This design was run with a modified .lib file in place of the original IHP SG13G2 PDK's. Gate delays, capacitances and power were changed (see the excerpt below), so these are not the results of the original IHP SG13G2. The PDK's .lef, .gds and wire RC files are unchanged.

==> src/rtl/unidade_regras_seq.sv <==
// Rule-walk sequencer for the 3x3 fuzzy rule base: drives antecedent selects, consequent
// readback and one-hot write strobes. Optional macro UNIDADE_REGRAS_SKIP_EN skips code-3 rules.
module unidade_regras_seq #(
  parameter int N_ANT = 3,
  parameter int PW    = 4
) (
  input  logic            clk,
  input  logic            rst,
  input  logic            start,
  input  logic            abort,
  input  logic [17:0]     rule_map,
  output logic [1:0]      sel_2,
  output logic [1:0]      sel_1,
  output logic [1:0]      mux_8canais,
  output logic [PW-1:0]   pos_men,
  output logic            clr_out,
  output logic            busy,
  output logic            done
);

  typedef enum logic [2:0] {
    ST_IDLE  = 3'd0,
    ST_CLEAR = 3'd1,
    ST_APPLY = 3'd2,
    ST_WRITE = 3'd3,
    ST_DONE  = 3'd4
  } state_t;

  localparam logic [1:0] LAST_IDX = 2'(N_ANT - 1);
  localparam logic [1:0] CODE_OFF = 2'd3;

  state_t       state_r;
  logic [17:0]  map_r;
  logic [1:0]   i_r;
  logic [1:0]   j_r;

  logic [3:0]   k_s;
  logic [1:0]   cur_code_s;
  logic         first_none_s;
  logic [1:0]   first_i_s;
  logic [1:0]   first_j_s;
  logic [1:0]   first_code_s;
  logic         adv_last_s;
  logic [1:0]   adv_i_s;
  logic [1:0]   adv_j_s;
  logic [1:0]   adv_code_s;

  function automatic logic [3:0] k_of(input logic [1:0] i, input logic [1:0] j);
    return ({2'b00, i} * 4'd3) + {2'b00, j};
  endfunction

  function automatic logic [1:0] code_at(input logic [17:0] map, input logic [3:0] k);
    logic [17:0] sh;
    sh = map >> {k, 1'b0};
    return sh[1:0];
  endfunction

  function automatic logic [PW-1:0] strobe(input logic [1:0] code);
    logic [PW-1:0] r;
    r = '0;
    if (code != CODE_OFF) begin
      r[code] = 1'b1;
    end else begin
      r = '0;
    end
    return r;
  endfunction

`ifdef UNIDADE_REGRAS_SKIP_EN
  localparam logic [3:0] K_NONE = 4'd9;

  logic [3:0] first_k_s;
  logic [3:0] adv_k_s;

  // Lowest enabled rule index at or after 'from'; K_NONE when none remain.
  function automatic logic [3:0] next_enabled(input logic [17:0] map, input logic [3:0] from);
    logic [3:0] r;
    r = K_NONE;
    for (int k = 8; k >= 0; k--) begin
      if ((4'(k) >= from) && (map[2*k +: 2] != CODE_OFF)) begin
        r = 4'(k);
      end else begin
        r = r;
      end
    end
    return r;
  endfunction

  function automatic logic [1:0] i_of(input logic [3:0] k);
    case (k)
      4'd0, 4'd1, 4'd2: return 2'd0;
      4'd3, 4'd4, 4'd5: return 2'd1;
      4'd6, 4'd7, 4'd8: return 2'd2;
      default:          return 2'd0;
    endcase
  endfunction

  function automatic logic [1:0] j_of(input logic [3:0] k);
    case (k)
      4'd0, 4'd3, 4'd6: return 2'd0;
      4'd1, 4'd4, 4'd7: return 2'd1;
      4'd2, 4'd5, 4'd8: return 2'd2;
      default:          return 2'd0;
    endcase
  endfunction
`endif

  // Rule-index arithmetic: current code, first rule after CLEAR, and the rule after this WRITE.
  always_comb begin
    k_s        = k_of(i_r, j_r);
    cur_code_s = code_at(map_r, k_s);
`ifdef UNIDADE_REGRAS_SKIP_EN
    first_k_s    = next_enabled(map_r, 4'd0);
    adv_k_s      = next_enabled(map_r, k_s + 4'd1);
    first_none_s = (first_k_s == K_NONE);
    adv_last_s   = (adv_k_s == K_NONE);
    first_i_s    = i_of(first_k_s);
    first_j_s    = j_of(first_k_s);
    adv_i_s      = i_of(adv_k_s);
    adv_j_s      = j_of(adv_k_s);
`else
    first_none_s = 1'b0;
    first_i_s    = 2'd0;
    first_j_s    = 2'd0;
    adv_last_s   = (i_r == LAST_IDX) && (j_r == LAST_IDX);
    if (j_r == LAST_IDX) begin
      adv_j_s = 2'd0;
      if (i_r == LAST_IDX) begin
        adv_i_s = 2'd0;
      end else begin
        adv_i_s = i_r + 2'd1;
      end
    end else begin
      adv_i_s = i_r;
      adv_j_s = j_r + 2'd1;
    end
`endif
    first_code_s = code_at(map_r, k_of(first_i_s, first_j_s));
    adv_code_s   = code_at(map_r, k_of(adv_i_s, adv_j_s));
  end

  // Sequencer FSM with every control output registered.
  always_ff @(posedge clk or negedge rst) begin
    if (!rst) begin
      state_r     <= ST_IDLE;
      map_r       <= 18'd0;
      i_r         <= 2'd0;
      j_r         <= 2'd0;
      sel_2       <= 2'd0;
      sel_1       <= 2'd0;
      mux_8canais <= 2'd0;
      pos_men     <= '0;
      clr_out     <= 1'b0;
      busy        <= 1'b0;
      done        <= 1'b0;
    end else begin
      case (state_r)
        ST_IDLE: begin
          if (!abort && start) begin
            state_r <= ST_CLEAR;
            map_r   <= rule_map;
            i_r     <= 2'd0;
            j_r     <= 2'd0;
            clr_out <= 1'b1;
            busy    <= 1'b1;
          end else begin
            state_r <= ST_IDLE;
          end
        end
        ST_CLEAR: begin
          clr_out <= 1'b0;
          if (abort) begin
            state_r <= ST_IDLE;
            busy    <= 1'b0;
          end else if (first_none_s) begin
            state_r <= ST_DONE;
            busy    <= 1'b0;
            done    <= 1'b1;
          end else begin
            state_r     <= ST_APPLY;
            i_r         <= first_i_s;
            j_r         <= first_j_s;
            sel_2       <= first_i_s;
            sel_1       <= first_j_s;
            mux_8canais <= first_code_s;
            pos_men     <= '0;
          end
        end
        ST_APPLY: begin
          if (abort) begin
            state_r     <= ST_IDLE;
            sel_2       <= 2'd0;
            sel_1       <= 2'd0;
            mux_8canais <= 2'd0;
            pos_men     <= '0;
            busy        <= 1'b0;
          end else begin
            state_r <= ST_WRITE;
            pos_men <= strobe(cur_code_s);
          end
        end
        ST_WRITE: begin
          pos_men <= '0;
          if (abort || adv_last_s) begin
            // abort and end-of-walk share the cleanup; only the latter reaches DONE.
            state_r     <= abort ? ST_IDLE : ST_DONE;
            done        <= !abort;
            sel_2       <= 2'd0;
            sel_1       <= 2'd0;
            mux_8canais <= 2'd0;
            busy        <= 1'b0;
          end else begin
            state_r     <= ST_APPLY;
            i_r         <= adv_i_s;
            j_r         <= adv_j_s;
            sel_2       <= adv_i_s;
            sel_1       <= adv_j_s;
            mux_8canais <= adv_code_s;
          end
        end
        ST_DONE: begin
          state_r <= ST_IDLE;
          done    <= 1'b0;
        end
        default: begin
          state_r     <= ST_IDLE;
          sel_2       <= 2'd0;
          sel_1       <= 2'd0;
          mux_8canais <= 2'd0;
          pos_men     <= '0;
          clr_out     <= 1'b0;
          busy        <= 1'b0;
          done        <= 1'b0;
        end
      endcase
    end
  end

endmodule

==> config.mk <==
export PLATFORM = ihp-sg13g2
export DESIGN_NAME = unidade_regras_seq
export DESIGN_NICKNAME = d
export VERILOG_FILES = /design/src/rtl/unidade_regras_seq.sv
export SDC_FILE = /design/constraint.sdc
export NUM_CORES = 1
export LEC_CHECK = 0
export BUFFER_PORTS_ARGS = -buffer_cell sg13g2_buf_2
export CAP_MARGIN = 30
export CORE_MARGIN = 20
export CORE_UTILIZATION = 58
export CTS_CLUSTER_DIAMETER = 80
export CTS_CLUSTER_SIZE = 7
export DETAILED_ROUTE_END_ITERATION = 8
export HOLD_SLACK_MARGIN = 0.03
export LIB_FILES = /design/modified/sg13g2_stdcell_typ_1p20V_25C.lib
export PLACE_DENSITY = 0.85
export SLEW_MARGIN = 5
export SYNTH_ARGS = -nofsm -noshare
export SYNTH_HDL_FRONTEND = slang
export SYNTH_SLANG_ARGS = --single-unit
export TNS_END_PERCENT = 50
==> constraint.sdc <==
create_clock -name clk -period 1.2 [get_ports clk]
set_input_delay 0.12 -clock clk [delete_from_list [all_inputs] [get_ports clk]]
set_output_delay 0.12 -clock clk [all_outputs]
set_load 0.02 [all_outputs]
==> ihp-sg13g2_excerpts/config.mk <==
# Excerpt of ihp-sg13g2/config.mk
# A value set with ?= is a default, which the design's own settings replace.
export DONT_USE_CELLS += \
sg13g2_lgcp_1 \
sg13g2_sighold \
sg13g2_slgcp_1 \
sg13g2_dfrbp_2
export IO_PLACER_V ?= Metal2
export IO_PLACER_H ?= Metal3
export CORE_MARGIN ?= 17.5
export PLACE_DENSITY ?= 0.65
export MIN_ROUTING_LAYER    ?= Metal2
export MAX_ROUTING_LAYER    ?= Metal5
==> ihp-sg13g2_excerpts/tech.lef <==
# Excerpt of ihp-sg13g2/lef/sg13g2_tech.lef
LAYER Metal2
  TYPE ROUTING ;
  DIRECTION VERTICAL ;
  PITCH 0.48 ;
  WIDTH 0.20 ;
END Metal2
LAYER Metal3
  TYPE ROUTING ;
  DIRECTION HORIZONTAL ;
  PITCH 0.42 ;
  WIDTH 0.20 ;
END Metal3
LAYER Metal4
  TYPE ROUTING ;
  DIRECTION VERTICAL ;
  PITCH 0.48 ;
  WIDTH 0.20 ;
END Metal4
LAYER Metal5
  TYPE ROUTING ;
  DIRECTION HORIZONTAL ;
  PITCH 0.42 ;
  WIDTH 0.20 ;
END Metal5
# Excerpt of ihp-sg13g2/lef/sg13g2_stdcell.lef
SITE CoreSite
  CLASS CORE ;
  SIZE 0.48 BY 3.78 ;
END CoreSite
==> ihp-sg13g2_excerpts/setRC.tcl <==
# Excerpt of ihp-sg13g2/setRC.tcl
# Resistance in kohm and capacitance in pF, per um of wire. Final timing uses extracted values instead.
set_layer_rc -layer Metal2 -resistance 2.53519E-03 -capacitance 1.69121E-04
set_layer_rc -layer Metal3 -resistance 1.54329E-03 -capacitance 1.82832E-04
set_layer_rc -layer Metal4 -resistance 6.31424E-04 -capacitance 1.66454E-04
set_layer_rc -layer Metal5 -resistance 6.84051E-04 -capacitance 8.57431E-05
set_wire_rc -signal -resistance 2.07259E-03 -capacitance 1.73072E-04
set_wire_rc -clock -resistance 2.48603E-03 -capacitance 1.44812E-04
==> ihp-sg13g2_excerpts/modified/cells.lib <==
/* Modified .lib (not the original IHP SG13G2 values) */
/* Excerpt of the modified library that the flow read. Cells: for some kinds of gate, the type with
   the most instances after synthesis (run 1). Some cells of the worst setup path after synthesis
   (run 1) are included. Some of that path's arcs have their delay table, with only the index points
   near the path's slews and loads. The other tables are samples, cut to their first index points.
   Other cells, attributes and tables are omitted. */
/* /design/modified/sg13g2_stdcell_typ_1p20V_25C.lib (modified) */
library (sg13g2_stdcell_typ_1p20V_25C) {
  delay_model : table_lookup;
  capacitive_load_unit (1,pf);
  leakage_power_unit : "1pW";
  time_unit : "1ns";
  voltage_unit : "1V";
  input_threshold_pct_fall : 50;
  input_threshold_pct_rise : 50;
  nom_voltage : 1.2;
  output_threshold_pct_fall : 50;
  output_threshold_pct_rise : 50;
  slew_lower_threshold_pct_fall : 20;
  slew_lower_threshold_pct_rise : 20;
  slew_upper_threshold_pct_fall : 80;
  slew_upper_threshold_pct_rise : 80;
  power_lut_template (POWER_7x7ds1) {
    variable_1 : input_transition_time;
    variable_2 : total_output_net_capacitance;
  }
  lu_table_template (TIMING_DELAY_7x7ds1) {
    variable_1 : input_net_transition;
    variable_2 : total_output_net_capacitance;
  }
  power_lut_template (passive_POWER_7x1ds1) {
    variable_1 : input_transition_time;
  }
  cell (sg13g2_a21oi_1) {
    area : 9.072;
    cell_leakage_power : 66.3967;
    pin (Y) {
      direction : "output";
      function : "!((A1*A2)+B1)";
      timing () {
        related_pin : "A1";
        timing_sense : negative_unate;
        timing_type : combinational;
        cell_rise (TIMING_DELAY_7x7ds1) {
          index_1 ("0.0186, 0.0966, 0.174");
          index_2 ("0.001, 0.0234");
          values ( \
            "0.0328371, 0.125092", \
            "0.0508535, 0.147813", \
            "0.0607156, 0.166916" \
          );
        }
      }
    }
    pin (A1) {
      direction : "input";
      capacitance : 0.0022303;
    }
    pin (A2) {
      direction : "input";
      capacitance : 0.00225662;
    }
    pin (B1) {
      direction : "input";
      capacitance : 0.00212993;
    }
  }
  cell (sg13g2_and2_1) {
    area : 9.072;
    cell_leakage_power : 96.327;
    pin (X) {
      direction : "output";
      function : "(A*B)";
      timing () {
        related_pin : "A";
        timing_sense : positive_unate;
        timing_type : combinational;
        cell_rise (TIMING_DELAY_7x7ds1) {
          index_1 ("0.0186, 0.0966");
          index_2 ("0.001, 0.0234, 0.039");
          values ( \
            "0.0808829, 0.1648, 0.218118", \
            "0.120154, 0.205259, 0.258484" \
          );
        }
      }
    }
    pin (A) {
      direction : "input";
      capacitance : 0.00180522;
    }
    pin (B) {
      direction : "input";
      capacitance : 0.00180065;
    }
  }
  cell (sg13g2_buf_1) {
    area : 7.2576;
    cell_leakage_power : 99.2853;
    pin (X) {
      direction : "output";
      function : "A";
    }
    pin (A) {
      direction : "input";
      capacitance : 0.00203705;
    }
  }
  cell (sg13g2_buf_16) {
    area : 45.36;
    pin (X) {
      direction : "output";
      function : "A";
      timing () {
        related_pin : "A";
        timing_sense : positive_unate;
        timing_type : combinational;
        cell_rise (TIMING_DELAY_7x7ds1) {
          index_1 ("0.0186, 0.0966, 0.174");
          index_2 ("0.001, 0.3744");
          values ( \
            "0.0369399, 0.0857617", \
            "0.0617826, 0.111392", \
            "0.0778972, 0.128837" \
          );
        }
      }
    }
    pin (A) {
      direction : "input";
      capacitance : 0.0153449;
    }
  }
  cell (sg13g2_buf_2) {
    area : 9.072;
    pin (X) {
      direction : "output";
      function : "A";
      timing () {
        related_pin : "A";
        timing_sense : positive_unate;
        timing_type : combinational;
        cell_rise (TIMING_DELAY_7x7ds1) {
          index_1 ("0.0186, 0.0966, 0.174");
          index_2 ("0.001, 0.0468, 0.078");
          values ( \
            "0.0370051, 0.0832933, 0.112178", \
            "0.0617155, 0.108717, 0.13757", \
            "0.0777038, 0.125683, 0.154581" \
          );
        }
      }
    }
    pin (A) {
      direction : "input";
      capacitance : 0.00235733;
    }
  }
  cell (sg13g2_dfrbpq_1) {
    area : 48.9888;
    cell_leakage_power : 280.784;
    pin (Q) {
      direction : "output";
      function : "IQ";
      timing () {
        related_pin : "CLK";
        timing_sense : non_unate;
        timing_type : rising_edge;
        cell_rise (TIMING_DELAY_7x7ds1) {
          index_1 ("0.0186, 0.0966");
          index_2 ("0.001, 0.0234, 0.039");
          values ( \
            "0.143807, 0.203832, 0.243682", \
            "0.178372, 0.238926, 0.278883" \
          );
        }
      }
    }
    pin (CLK) {
      direction : "input";
      capacitance : 0.00240962;
      internal_power () {
        rise_power (passive_POWER_7x1ds1) {
          index_1 ("0.0186, 0.0966");
          values ( \
            "0.00806416, 0.00778216" \
          );
        }
      }
    }
    pin (D) {
      direction : "input";
      capacitance : 0.00123507;
    }
    pin (RESET_B) {
      direction : "input";
      capacitance : 0.00442539;
    }
    ff (IQ,IQN) {
      clear : "RESET_B'";
      clocked_on : "CLK";
      next_state : "D";
    }
  }
  cell (sg13g2_inv_1) {
    area : 5.4432;
    cell_leakage_power : 37.1719;
    pin (Y) {
      direction : "output";
      function : "!(A)";
      timing () {
        related_pin : "A";
        timing_sense : negative_unate;
        timing_type : combinational;
        cell_rise (TIMING_DELAY_7x7ds1) {
          index_1 ("0.0186, 0.0966");
          index_2 ("0.001, 0.0234");
          values ( \
            "0.0232381, 0.0959335", \
            "0.0450117, 0.143938" \
          );
        }
      }
    }
    pin (A) {
      direction : "input";
      capacitance : 0.00266673;
    }
  }
  cell (sg13g2_mux2_1) {
    area : 18.144;
    cell_leakage_power : 182.291;
    pin (X) {
      direction : "output";
      function : "(!S*A0)+(S*A1)";
      timing () {
        related_pin : "A0";
        timing_sense : positive_unate;
        timing_type : combinational;
        cell_rise (TIMING_DELAY_7x7ds1) {
          index_1 ("0.0186, 0.0966");
          index_2 ("0.001, 0.0234");
          values ( \
            "0.0909821, 0.172309", \
            "0.13188, 0.213591" \
          );
        }
      }
      internal_power () {
        related_pin : "S";
        rise_power (POWER_7x7ds1) {
          index_1 ("0.0186, 0.0966");
          index_2 ("0.001, 0.0234");
          values ( \
            "0.00689835, 0.0071876", \
            "0.00682893, 0.00710351" \
          );
        }
      }
    }
    pin (A0) {
      direction : "input";
      capacitance : 0.00264152;
    }
    pin (A1) {
      direction : "input";
      capacitance : 0.00274038;
    }
    pin (S) {
      direction : "input";
      capacitance : 0.00479779;
    }
  }
  cell (sg13g2_nand2_1) {
    area : 7.2576;
    cell_leakage_power : 79.6207;
    pin (Y) {
      direction : "output";
      function : "!(A*B)";
    }
    pin (A) {
      direction : "input";
      capacitance : 0.00242418;
    }
    pin (B) {
      direction : "input";
      capacitance : 0.00250162;
    }
  }
  cell (sg13g2_nand3_1) {
    area : 9.072;
    pin (Y) {
      direction : "output";
      function : "!(A*B*C)";
      timing () {
        related_pin : "C";
        timing_sense : negative_unate;
        timing_type : combinational;
        cell_fall (TIMING_DELAY_7x7ds1) {
          index_1 ("0.0186, 0.0966");
          index_2 ("0.001, 0.0234, 0.039");
          values ( \
            "0.0417203, 0.140534, 0.208373", \
            "0.0605118, 0.163347, 0.231549" \
          );
        }
      }
    }
    pin (A) {
      direction : "input";
      capacitance : 0.00241901;
    }
    pin (B) {
      direction : "input";
      capacitance : 0.00252797;
    }
    pin (C) {
      direction : "input";
      capacitance : 0.0025025;
    }
  }
  cell (sg13g2_nor2_1) {
    area : 7.2576;
    cell_leakage_power : 69.6557;
    pin (Y) {
      direction : "output";
      function : "!(A+B)";
      timing () {
        related_pin : "A";
        timing_sense : negative_unate;
        timing_type : combinational;
        cell_rise (TIMING_DELAY_7x7ds1) {
          index_1 ("0.0186, 0.0966");
          index_2 ("0.001, 0.0234");
          values ( \
            "0.0310414, 0.127959", \
            "0.0485518, 0.15099" \
          );
        }
      }
    }
    pin (A) {
      direction : "input";
      capacitance : 0.00319271;
    }
    pin (B) {
      direction : "input";
      capacitance : 0.00306501;
    }
  }
  cell (sg13g2_o21ai_1) {
    area : 9.072;
    cell_leakage_power : 83.5824;
    pin (Y) {
      direction : "output";
      function : "!((A1+A2)*B1)";
      timing () {
        related_pin : "A1";
        timing_sense : negative_unate;
        timing_type : combinational;
        cell_fall (TIMING_DELAY_7x7ds1) {
          index_1 ("0.0186, 0.0966, 0.174, 0.3294");
          index_2 ("0.001, 0.0234");
          values ( \
            "0.0514404, 0.156936", \
            "0.0812655, 0.195976", \
            "0.0997735, 0.228991", \
            "0.123732, 0.282549" \
          );
        }
      }
      internal_power () {
        related_pin : "B1";
        rise_power (POWER_7x7ds1) {
          index_1 ("0.0186, 0.0966");
          index_2 ("0.001, 0.0234, 0.039");
          values ( \
            "0.00108747, 0.00141724, 0.00141235", \
            "0.000988987, 0.00126568, 0.00129071" \
          );
        }
      }
    }
    pin (A1) {
      direction : "input";
      capacitance : 0.00279839;
    }
    pin (A2) {
      direction : "input";
      capacitance : 0.0027727;
    }
    pin (B1) {
      direction : "input";
      capacitance : 0.00266399;
    }
  }
  cell (sg13g2_or2_1) {
    area : 9.072;
    cell_leakage_power : 111.448;
    pin (X) {
      direction : "output";
      function : "(A+B)";
      timing () {
        related_pin : "A";
        timing_sense : positive_unate;
        timing_type : combinational;
        cell_rise (TIMING_DELAY_7x7ds1) {
          index_1 ("0.0186, 0.0966, 0.174");
          index_2 ("0.001, 0.0234, 0.039");
          values ( \
            "0.052421, 0.113777, 0.15417", \
            "0.0869833, 0.148826, 0.189268", \
            "0.109272, 0.171924, 0.212327" \
          );
        }
      }
    }
    pin (A) {
      direction : "input";
      capacitance : 0.00175281;
    }
    pin (B) {
      direction : "input";
      capacitance : 0.00163096;
    }
  }
  cell (sg13g2_tielo) {
    area : 7.2576;
    cell_leakage_power : 39.3366;
    pin (L_LO) {
      direction : "output";
      function : "0";
    }
  }
  cell (sg13g2_xnor2_1) {
    area : 14.5152;
    cell_leakage_power : 175.29;
    pin (Y) {
      direction : "output";
      function : "!(A^B)";
      timing () {
        related_pin : "A";
        timing_sense : non_unate;
        timing_type : combinational;
        cell_rise (TIMING_DELAY_7x7ds1) {
          index_1 ("0.0186, 0.0966");
          index_2 ("0.001, 0.0234");
          values ( \
            "0.0407971, 0.139811", \
            "0.0614534, 0.163937" \
          );
        }
      }
    }
    pin (A) {
      direction : "input";
      capacitance : 0.00528448;
    }
    pin (B) {
      direction : "input";
      capacitance : 0.00478301;
    }
  }
}
The following results are with the modified .lib, not the original.
==> Cells and area after synthesis (run 1), for the excerpt's cell types <==
{ "synth_cells_by_type": {"columns": ["cell_type", "n", "total_area_um2"], "rows": [
  ["dfrbpq_1", 37, 1812.6],
  ["o21ai_1", 28, 254.0],
  ["mux2_1", 25, 453.6],
  ["nand2_1", 20, 145.2],
  ["nor2_1", 20, 145.2],
  ["a21oi_1", 19, 172.4],
  ["buf_1", 16, 116.1],
  ["inv_1", 10, 54.4],
  ["nand3_1", 8, 72.6],
  ["and2_1", 7, 63.5],
  ["or2_1", 4, 36.3],
  ["buf_16", 1, 45.4],
  ["xnor2_1", 1, 14.5],
  ["buf_2", 1, 9.1],
  ["tielo", 1, 7.3],
  ["types not in the excerpt (10)", 70, 756.2],
  ["all cells", 268, 4158.2]
]} }

==> Worst setup path after synthesis (run 1), arc by arc <==
Ideal clock, no wire load.
{ "synth_path_start": {"path_type": "register to register", "launch_clock_arrival_ns": 0.0000} }
{ "synth_arcs": {"columns": ["cell_type", "arc", "edge_in_out", "input_slew_ns", "load_cap_pF", "cell_delay_ns", "out_arrival_ns"], "rows": [
  ["dfrbpq_1", "CLK to Q", "rise to rise", 0.0000, 0.0156, 0.1746, 0.1746],
  ["buf_16", "A to X", "rise to rise", 0.0673, 0.0317, 0.0565, 0.2311],
  ["and2_1", "A to X", "rise to rise", 0.0159, 0.0024, 0.0848, 0.3159],
  ["buf_2", "A to X", "rise to rise", 0.0310, 0.0156, 0.0558, 0.3717],
  ["nand3_1", "C to Y", "rise to fall", 0.0289, 0.0042, 0.0582, 0.4299],
  ["and2_1", "B to X", "fall to fall", 0.0452, 0.0052, 0.1028, 0.5327],
  ["o21ai_1", "A1 to Y", "fall to rise", 0.0342, 0.0123, 0.1691, 0.7018],
  ["o21ai_1", "A1 to Y", "rise to fall", 0.1739, 0.0026, 0.1089, 0.8107],
  ["o21ai_1", "B1 to Y", "fall to rise", 0.0593, 0.0012, 0.0439, 0.8545]
]} }
{ "synth_path_end": {"arrival_ns": 0.8545, "t_required_ns": 1.0812, "slack_ns": 0.2267} }

The following results are with the modified .lib, not the original.
==> results.sh, run 1 <==
export IMPL_start_util_pct=62.0
export IMPL_grt_antenna_before_repair=0
export IMPL_cts_root_buf="buf_4"
export IMPL_hp_class="in -> async"
export IMPL_fp_row_count=21
export IMPL_setup_violations=0
export IMPL_fmax_mhz=914
export IMPL_leakagePower_nw=104
export IMPL_area_growth_pct=12.2
export IMPL_cts_max_path_buffers=2
export IMPL_pwr_share_comb_pct=21.4
export IMPL_cts_sinks=37
export IMPL_clkTransAtPathRegs_ps=20
export IMPL_yosysUniqueCellTypes=25
export IMPL_grt_pass1_wl_um=13100
export IMPL_vias=2160
export IMPL_total_power_mw=2.63
export IMPL_finalCriticalPeriod_ps=1090
export IMPL_setup_worst_path_start="j_r[1]$_DFFE_PN0P_"
export IMPL_hold_viol=0
export IMPL_worst_r2r_startpoint="j_r[1]$_DFFE_PN0P_"
export IMPL_synth_comb_area_leader="simple AND/OR/NAND/NOR gates"
export IMPL_powerDensity_nw_per_um2=564
export IMPL_fin_crit_sh_pct=91.2
export IMPL_required_ps=1220
export IMPL_drc_errors=0
export IMPL_ios=35
export IMPL_drt_iter0_markers=145
export IMPL_netlist_instances=268
export IMPL_die_w_um=125
export IMPL_relSlewSlack_pct=91.9
export IMPL_cts_buffers=9
export IMPL_layout_nets=347
export IMPL_finClkSkew_ps=3.99
export IMPL_start_kind="register"
export IMPL_worst_path_max_fanout=5
export IMPL_ys_seq_area_share_pct=43.6
export IMPL_slew_viol_final=0
export IMPL_grt_start_max_net_pins=9
export IMPL_critical_path_arrival_ps=1120
export IMPL_tns_ps=0
export IMPL_syn_area_sq_um=4160
export IMPL_ys_ff_latch=37
export IMPL_wirelength_um=8270
export IMPL_grt_usage_pct=7.53
export IMPL_finalWorstSetupSlack_ps=106
export IMPL_grt_pass1_vias=2154
export IMPL_place_ws_ps=129
export IMPL_dieArea_sq_um=15500
export IMPL_synth_warnings=1
export IMPL_p_sw_mw=0.702
export IMPL_gp_congestion=0.493
export IMPL_fp_dieH_um=125
export IMPL_synth_compound_area_share_pct=19.4
export IMPL_internal_power_mw=1.93
export IMPL_final_core_util_pct=69.6
export IMPL_switching_share_pct=26.7
export IMPL_final_antenna_net_count=0
export IMPL_drv_fanout=0
export IMPL_pwr_share_seq_pct=61.6
export IMPL_cts_setup_buffers=0
export IMPL_gr_total_overflow=0
export IMPL_drive_gt1_share_pct=14.1
export IMPL_dp_final_hpwl_um=6580
export IMPL_worstMarginPinSlew_ps=202
export IMPL_worst_setup_path_type="reg -> reg"
export IMPL_synth_xor_area_share_pct=0.349
export IMPL_rsz0062_at_grt="no"
export IMPL_drv_cap=0
export IMPL_first_pass_iters=4
export IMPL_clk_latency_ps=140
export IMPL_setup_worst_path_end_class="register"
export IMPL_cts_tree="built"
export IMPL_wl_per_cell_um=25.4
export IMPL_syn_nets=290
export IMPL_yosys_area_share_simple_pct=20.2
export IMPL_num_tap_cells=0
export IMPL_coreArea_sq_um=6710
export IMPL_ir_drop_v=0.00349
export IMPL_portBuffers=33
export IMPL_muxShareOfSynthArea_pct=10.9
export IMPL_holdBufCountCts=0
export IMPL_htreeDepth=3
export IMPL_n_antenna_cell=0
export IMPL_outcome="complete, no violations"
export IMPL_syn_mean_instance_area_sq_um=15.5
export IMPL_cts_resized=0
export IMPL_pwr_share_clk_pct=17.0
export IMPL_avgViaCountPerCell=6.63
-- worst paths after layout --
check | end | slack, ps | cells after the start
max in group asynchronous | map_r[7]$_DFFE_PN0P_ | 760 | 3
max reg2reg | pos_men[1]$_DFFE_PN0P_ | 110 | 7
min reg2reg | done$_DFFE_PN0P_ | 240 | 2
min | state_r[0]$_DFF_PN0_ | 150 | 1
max | pos_men[1]$_DFFE_PN0P_ | 110 | 7
min in group clk | done$_DFFE_PN0P_ | 160 | 3
-- sequential cells by signal, summed over array words and instances (netlist names) --
register,cells
done,1
i_r,2
state_r,3
clr_out,1
busy,1
mux_8canais,2
j_r,2
sel_1,2
pos_men,3
sel_2,2
map_r,18
-- placed cells by master (no fill, tap or decap) --
master | netlist | routed
nand4_1 | 4 | 4
nor2b_1 | 10 | 10
buf_4 | 0 | 9
a22oi_1 | 12 | 12
nand3_1 | 8 | 8
buf_2 | 1 | 37
dfrbpq_1 | 37 | 37
tielo | 1 | 1
inv_1 | 10 | 13
nand2_1 | 20 | 20
nor2_1 | 20 | 20
nor4_1 | 3 | 3
and2_1 | 7 | 7
a21oi_1 | 19 | 19
a221oi_1 | 4 | 4
a21o_1 | 15 | 15
or3_1 | 1 | 1
nand2b_1 | 10 | 10
mux2_1 | 25 | 25
o21ai_1 | 28 | 28
nand3b_1 | 2 | 2
xnor2_1 | 1 | 1
or2_1 | 4 | 4
buf_1 | 16 | 27
nor3_1 | 9 | 9
-- power by group through the flow --
stage | logic (mW) | clock network (mW) | registers [mW]
after detailed placement | 0.559 | 0 | 1.63
after floorplan | 0.345 | 0 | 1.62
after global placement | 0.541 | 0 | 1.62
after global routing | 0.622 | 0.502 | 1.65
after CTS | 0.562 | 0.460 | 1.62
final | 0.563 | 0.448 | 1.62
-- Yosys cell counts (all sizes together) --
cell type	n	area share (%)
nand3	8	1.7
nand2	20	3.5
a22oi	12	3.1
inv	10	1.3
xnor2	1	0.35
nor2b	10	2.2
mux2	25	11
and2	7	1.5
a21oi	19	4.1
or2	4	0.87
buf	18	4.1
a21o	15	4.6
o21ai	28	6.1
or3	1	0.31
nand2b	10	2.2
dfrbpq	37	44
nor2	20	3.5
nor3	9	2.0
tielo	1	0.17
a221oi	4	1.4
nor4	3	0.79
nand4	4	1.0
nand3b	2	0.61
-- logic make-up (layout without fill, tap and decap cells) --
kind of cell,after synthesis,count (layout)
and+or+nand+nor,98,98
AOI/OAI and AO/OA,78,78
DFF,37,37
buffers and inverters,28,86
muxes,25,25
other,1,1
xor gates and xnor gates,1,1
-- area by class of cell --
cell class	instances	area (sq um)
timing repair buffer	64	532
tie	1	7.26
clock inverter	3	16.3
sequential	37	1810
inverter	10	54.4
fill	333	2040
clock buffer	9	131
multi-input combinational	202	2110
-- metal layers --
layer | wire length [um] | vias to the layer above | track usage [%] | share of wire, %
Metal1 | - | 1093 | - | -
Metal2 | 3980 | 981 | 18.4 | 48
Metal3 | 3840 | 86 | 12.1 | 46
Metal4 | 453 | 0 | 0.421 | 5.5
Metal5 | 0 | - | 0 | 0
-- metrics by stage --
| stage | std cells | hold WS, ps | instance area [sq um] |
|---|---|---|---|
| 3_3_place_gp | 314 | 229 | 4520 |
| 6_report | 326 | 146 | 4670 |
| 5_1_grt | 326 | 134 | 4670 |
| 3_5_place_dp | 314 | 231 | 4520 |
| 2_1_floorplan | 268 | 209 | 4160 |
| 4_1_cts | 326 | 141 | 4670 |
-- worst max-delay path, cell delays in order (launching register included) --
cell and delay (ps):
dfrbpq_1 200, buf_1 100, xnor2_1 140, mux2_1 220, nand2_1 30, and2_1 130
a22oi_1 60, o21ai_1 80
(Power assumes the default switching activity.)
==> run 2: changes to the inputs <==
Settings changed: ABC_AREA from default to 1, CORE_UTILIZATION 58 to 57, PLACE_DENSITY 0.85 to default, PLACE_DENSITY_LB_ADDON from default to 0.12.
The following results are with the modified .lib, not the original.
==> run 2 against run 1 <==
  * Via count decreased by 12%
  * Global-route usage is 0.49 points lower
  * Clock power down 0.9%
  * Final cell count increased by 1.5%
  * Area after synthesis down 9.5%
  * Setup slack worse by 14 ps
  * Critical endpoint is now pos_men[2]$_DFFE_PN0P_
  * Largest power group unchanged
  * Highest routed layer unchanged
==> results.sh, run 2 <==
export IMPL_cts_tree="built"
export IMPL_largestRegisters="map_r (18), pos_men (3), state_r (3)"
export IMPL_powerDensity_nw_per_um2=747
export IMPL_worstMarginPinSlew_ps=202
export IMPL_rsz0062_at_grt="no"
export IMPL_netlist_instances=276
export IMPL_ios=35
export IMPL_first_pass_iters=4
export IMPL_wl_per_cell_um=20.7
export IMPL_clkTransAtPathRegs_ps=30
export IMPL_gr_total_overflow=0
export IMPL_final_area_sq_um=4260
export IMPL_syn_nets=298
export IMPL_worst_setup_path_type="reg -> reg"
export IMPL_portBuffers=33
export IMPL_synth_warnings=1
export IMPL_hp_class="in -> reg"
export IMPL_num_tap_cells=0
export IMPL_synthTopCellsByCount="nand2_1, a21oi_1, inv_1"
export IMPL_avgViaCountPerCell=5.76
export IMPL_leakagePower_nw=92.6
export IMPL_ys_seq_area_share_pct=48.2
export IMPL_drv_fanout=0
export IMPL_grt_start_max_net_pins=9
export IMPL_required_ps=1230
export IMPL_synthFlopType="dfrbpq_1"
export IMPL_finalCriticalPeriod_ps=1110
export IMPL_fp_row_count=20
export IMPL_final_common_cell="nand2_1"
export IMPL_layout_nets=352
export IMPL_cts_root_buf="buf_4"
export IMPL_grt_pass1_vias=1878
export IMPL_fin_crit_sh_pct=92.4
export IMPL_fp_dieH_um=121
export IMPL_synth_top_area_share_pct=48.2
export IMPL_tns_ps=0
export IMPL_cts_max_path_buffers=2
export IMPL_syn_mean_instance_area_sq_um=13.6
export IMPL_critical_path_arrival_ps=1140
export IMPL_drive_gt1_share_pct=14.8
export IMPL_multi_input_area_sq_um=1620
export IMPL_outcome="complete, no violations"
export IMPL_cts_buffers=9
export IMPL_worst_path_max_fanout=7
export IMPL_fmax_mhz=902
export IMPL_fillers=311
export IMPL_start_util_pct=61.7
export IMPL_n_antenna_cell=0
export IMPL_final_antenna_net_count=0
export IMPL_regArea_sq_um=1810
export IMPL_die_w_um=121
export IMPL_setup_violations=0
export IMPL_start_kind="register"
export IMPL_area_growth_pct=13.3
export IMPL_setup_worst_path_end_class="register"
export IMPL_synth_area_top_cells="dfrbpq_1, a21oi_1, nand2_1"
export IMPL_cts_sinks=37
export IMPL_grt_pass1_wl_um=11200
export IMPL_gp_congestion=0.493
export IMPL_drv_cap=0
export IMPL_grt_usage_pct=7.04
export IMPL_grt_antenna_before_repair=0
export IMPL_holdBufCountCts=0
export IMPL_vias=1907
export IMPL_syn_area_sq_um=3760
export IMPL_hold_viol=0
export IMPL_finClkSkew_ps=6.57
export IMPL_ir_drop_v=0.00761
export IMPL_slew_viol_final=0
export IMPL_timing_hold_ws_ps=101
export IMPL_dp_final_hpwl_um=5720
export IMPL_largest_reg_flops=18
export IMPL_cts_resized=0
export IMPL_ys_ff_latch=37
export IMPL_wirelength_um=6860
export IMPL_htreeDepth=3
export IMPL_yosysUniqueCellTypes=23
export IMPL_yosysTopAreaCell="dfrbpq_1"
export IMPL_synth_most_common_cell="nand2_1"
export IMPL_coreArea_sq_um=6100
export IMPL_final_cell_mix="nand2_1, inv_1, a21oi_1"
export IMPL_drt_iter0_markers=180
export IMPL_relSlewSlack_pct=92.0
export IMPL_dieArea_sq_um=14700
export IMPL_placed_cell_area_sq_um=4120
export IMPL_clk_latency_ps=140
export IMPL_regMostFlops="map_r"
export IMPL_drc_errors=0
export IMPL_cts_setup_buffers=0
run 2: changes by cell type in the layout (fill, tap and decap cells not counted), moves of 7 or more:
cell     before  now
mux2_1       25    4
nand2_1      20   48
nand3_1       8   18
a22oi_1      12    4
and2_1        7    0
nor2_1       20   33
a21oi_1      19   43
nor2b_1      10    1
o21ai_1      28   17
buf_1        27   18
a21o_1       15    0
inv_1        13   45
run 2: power by group:
part	internal [mW]	switching, mW
Combinational	0.359	0.599
Sequential	1.65	0.133
Clock	0.192	0.252
Total	2.20	0.984
run 2: final cells by class:
class,count,area share (%)
clock inverter,3,0.383
timing repair buffer,51,10.1
tie,1,0.170
inverter,44,5.70
multi-input combinational,186,38.1
sequential,37,42.5
clock buffer,9,3.06
run 2: metal layers:
layer | wire [um] | part of all wire, % | track usage [%]
Metal5 | 0 | 0 | 0
Metal4 | 159 | 2.3 | 0
Metal3 | 3100 | 45 | 11.5
Metal2 | 3600 | 53 | 17.3
run 2: worst max-delay path, cell delays in order (launching register included):
cell      delay, ps
dfrbpq_1        240
xnor2_1         120
buf_1           120
nand2_2          80
a22oi_1         110
inv_2            60
a21oi_1          40
a21oi_1          80
a21oi_2          60
nand3_1          60
nand2_1          30
run 2: worst paths after layout:
| check | depth (start not counted) | start | slack [ps] | end |
|---|---|---|---|---|
| max | 10 | i_r[1]$_DFFE_PN0P_ | 90 | pos_men[2]$_DFFE_PN0P_ |
| min | 3 | rule_map[1] | 100 | map_r[1]$_DFFE_PN0P_ |
| max reg2reg | 10 | i_r[1]$_DFFE_PN0P_ | 90 | pos_men[2]$_DFFE_PN0P_ |
| min reg2reg | 2 | pos_men[1]$_DFFE_PN0P_ | 240 | pos_men[1]$_DFFE_PN0P_ |
| max in group asynchronous | 3 | rst | 760 | map_r[17]$_DFFE_PN0P_ |
| min in group asynchronous | 1 | rst | 150 | mux_8canais[0]$_DFFE_PN0P_ |
run 2: cells by family after synthesis:
| kind of cell | count (synthesis) | share of synthesized area [%] |
|---|---|---|
| AO/OA/AOI/OAI | 67 | 16.8 |
| XOR/XNOR | 3 | 1.16 |
| buffers and inverters | 52 | 8.49 |
| flip-flops | 37 | 48.2 |
| multiplexers | 4 | 1.93 |
| other | 1 | 0.193 |
| AND/OR/NAND/NOR | 112 | 23.3 |
run 2: per-stage QoR:
| step | total power [mW] | instances | utilization [%] | setup slack, ps |
|---|---|---|---|---|
| detailed placement | 2.75 | 319 | 67.5 | 121 |
| global route | 3.41 | 331 | 69.9 | 6.48 |
| floorplan | 2.42 | 276 | - | 315 |
| CTS | 3.20 | 331 | 69.9 | 117 |
| finish | 3.19 | 331 | 69.9 | 91.4 |
| global placement | 2.73 | 319 | 67.5 | 121 |
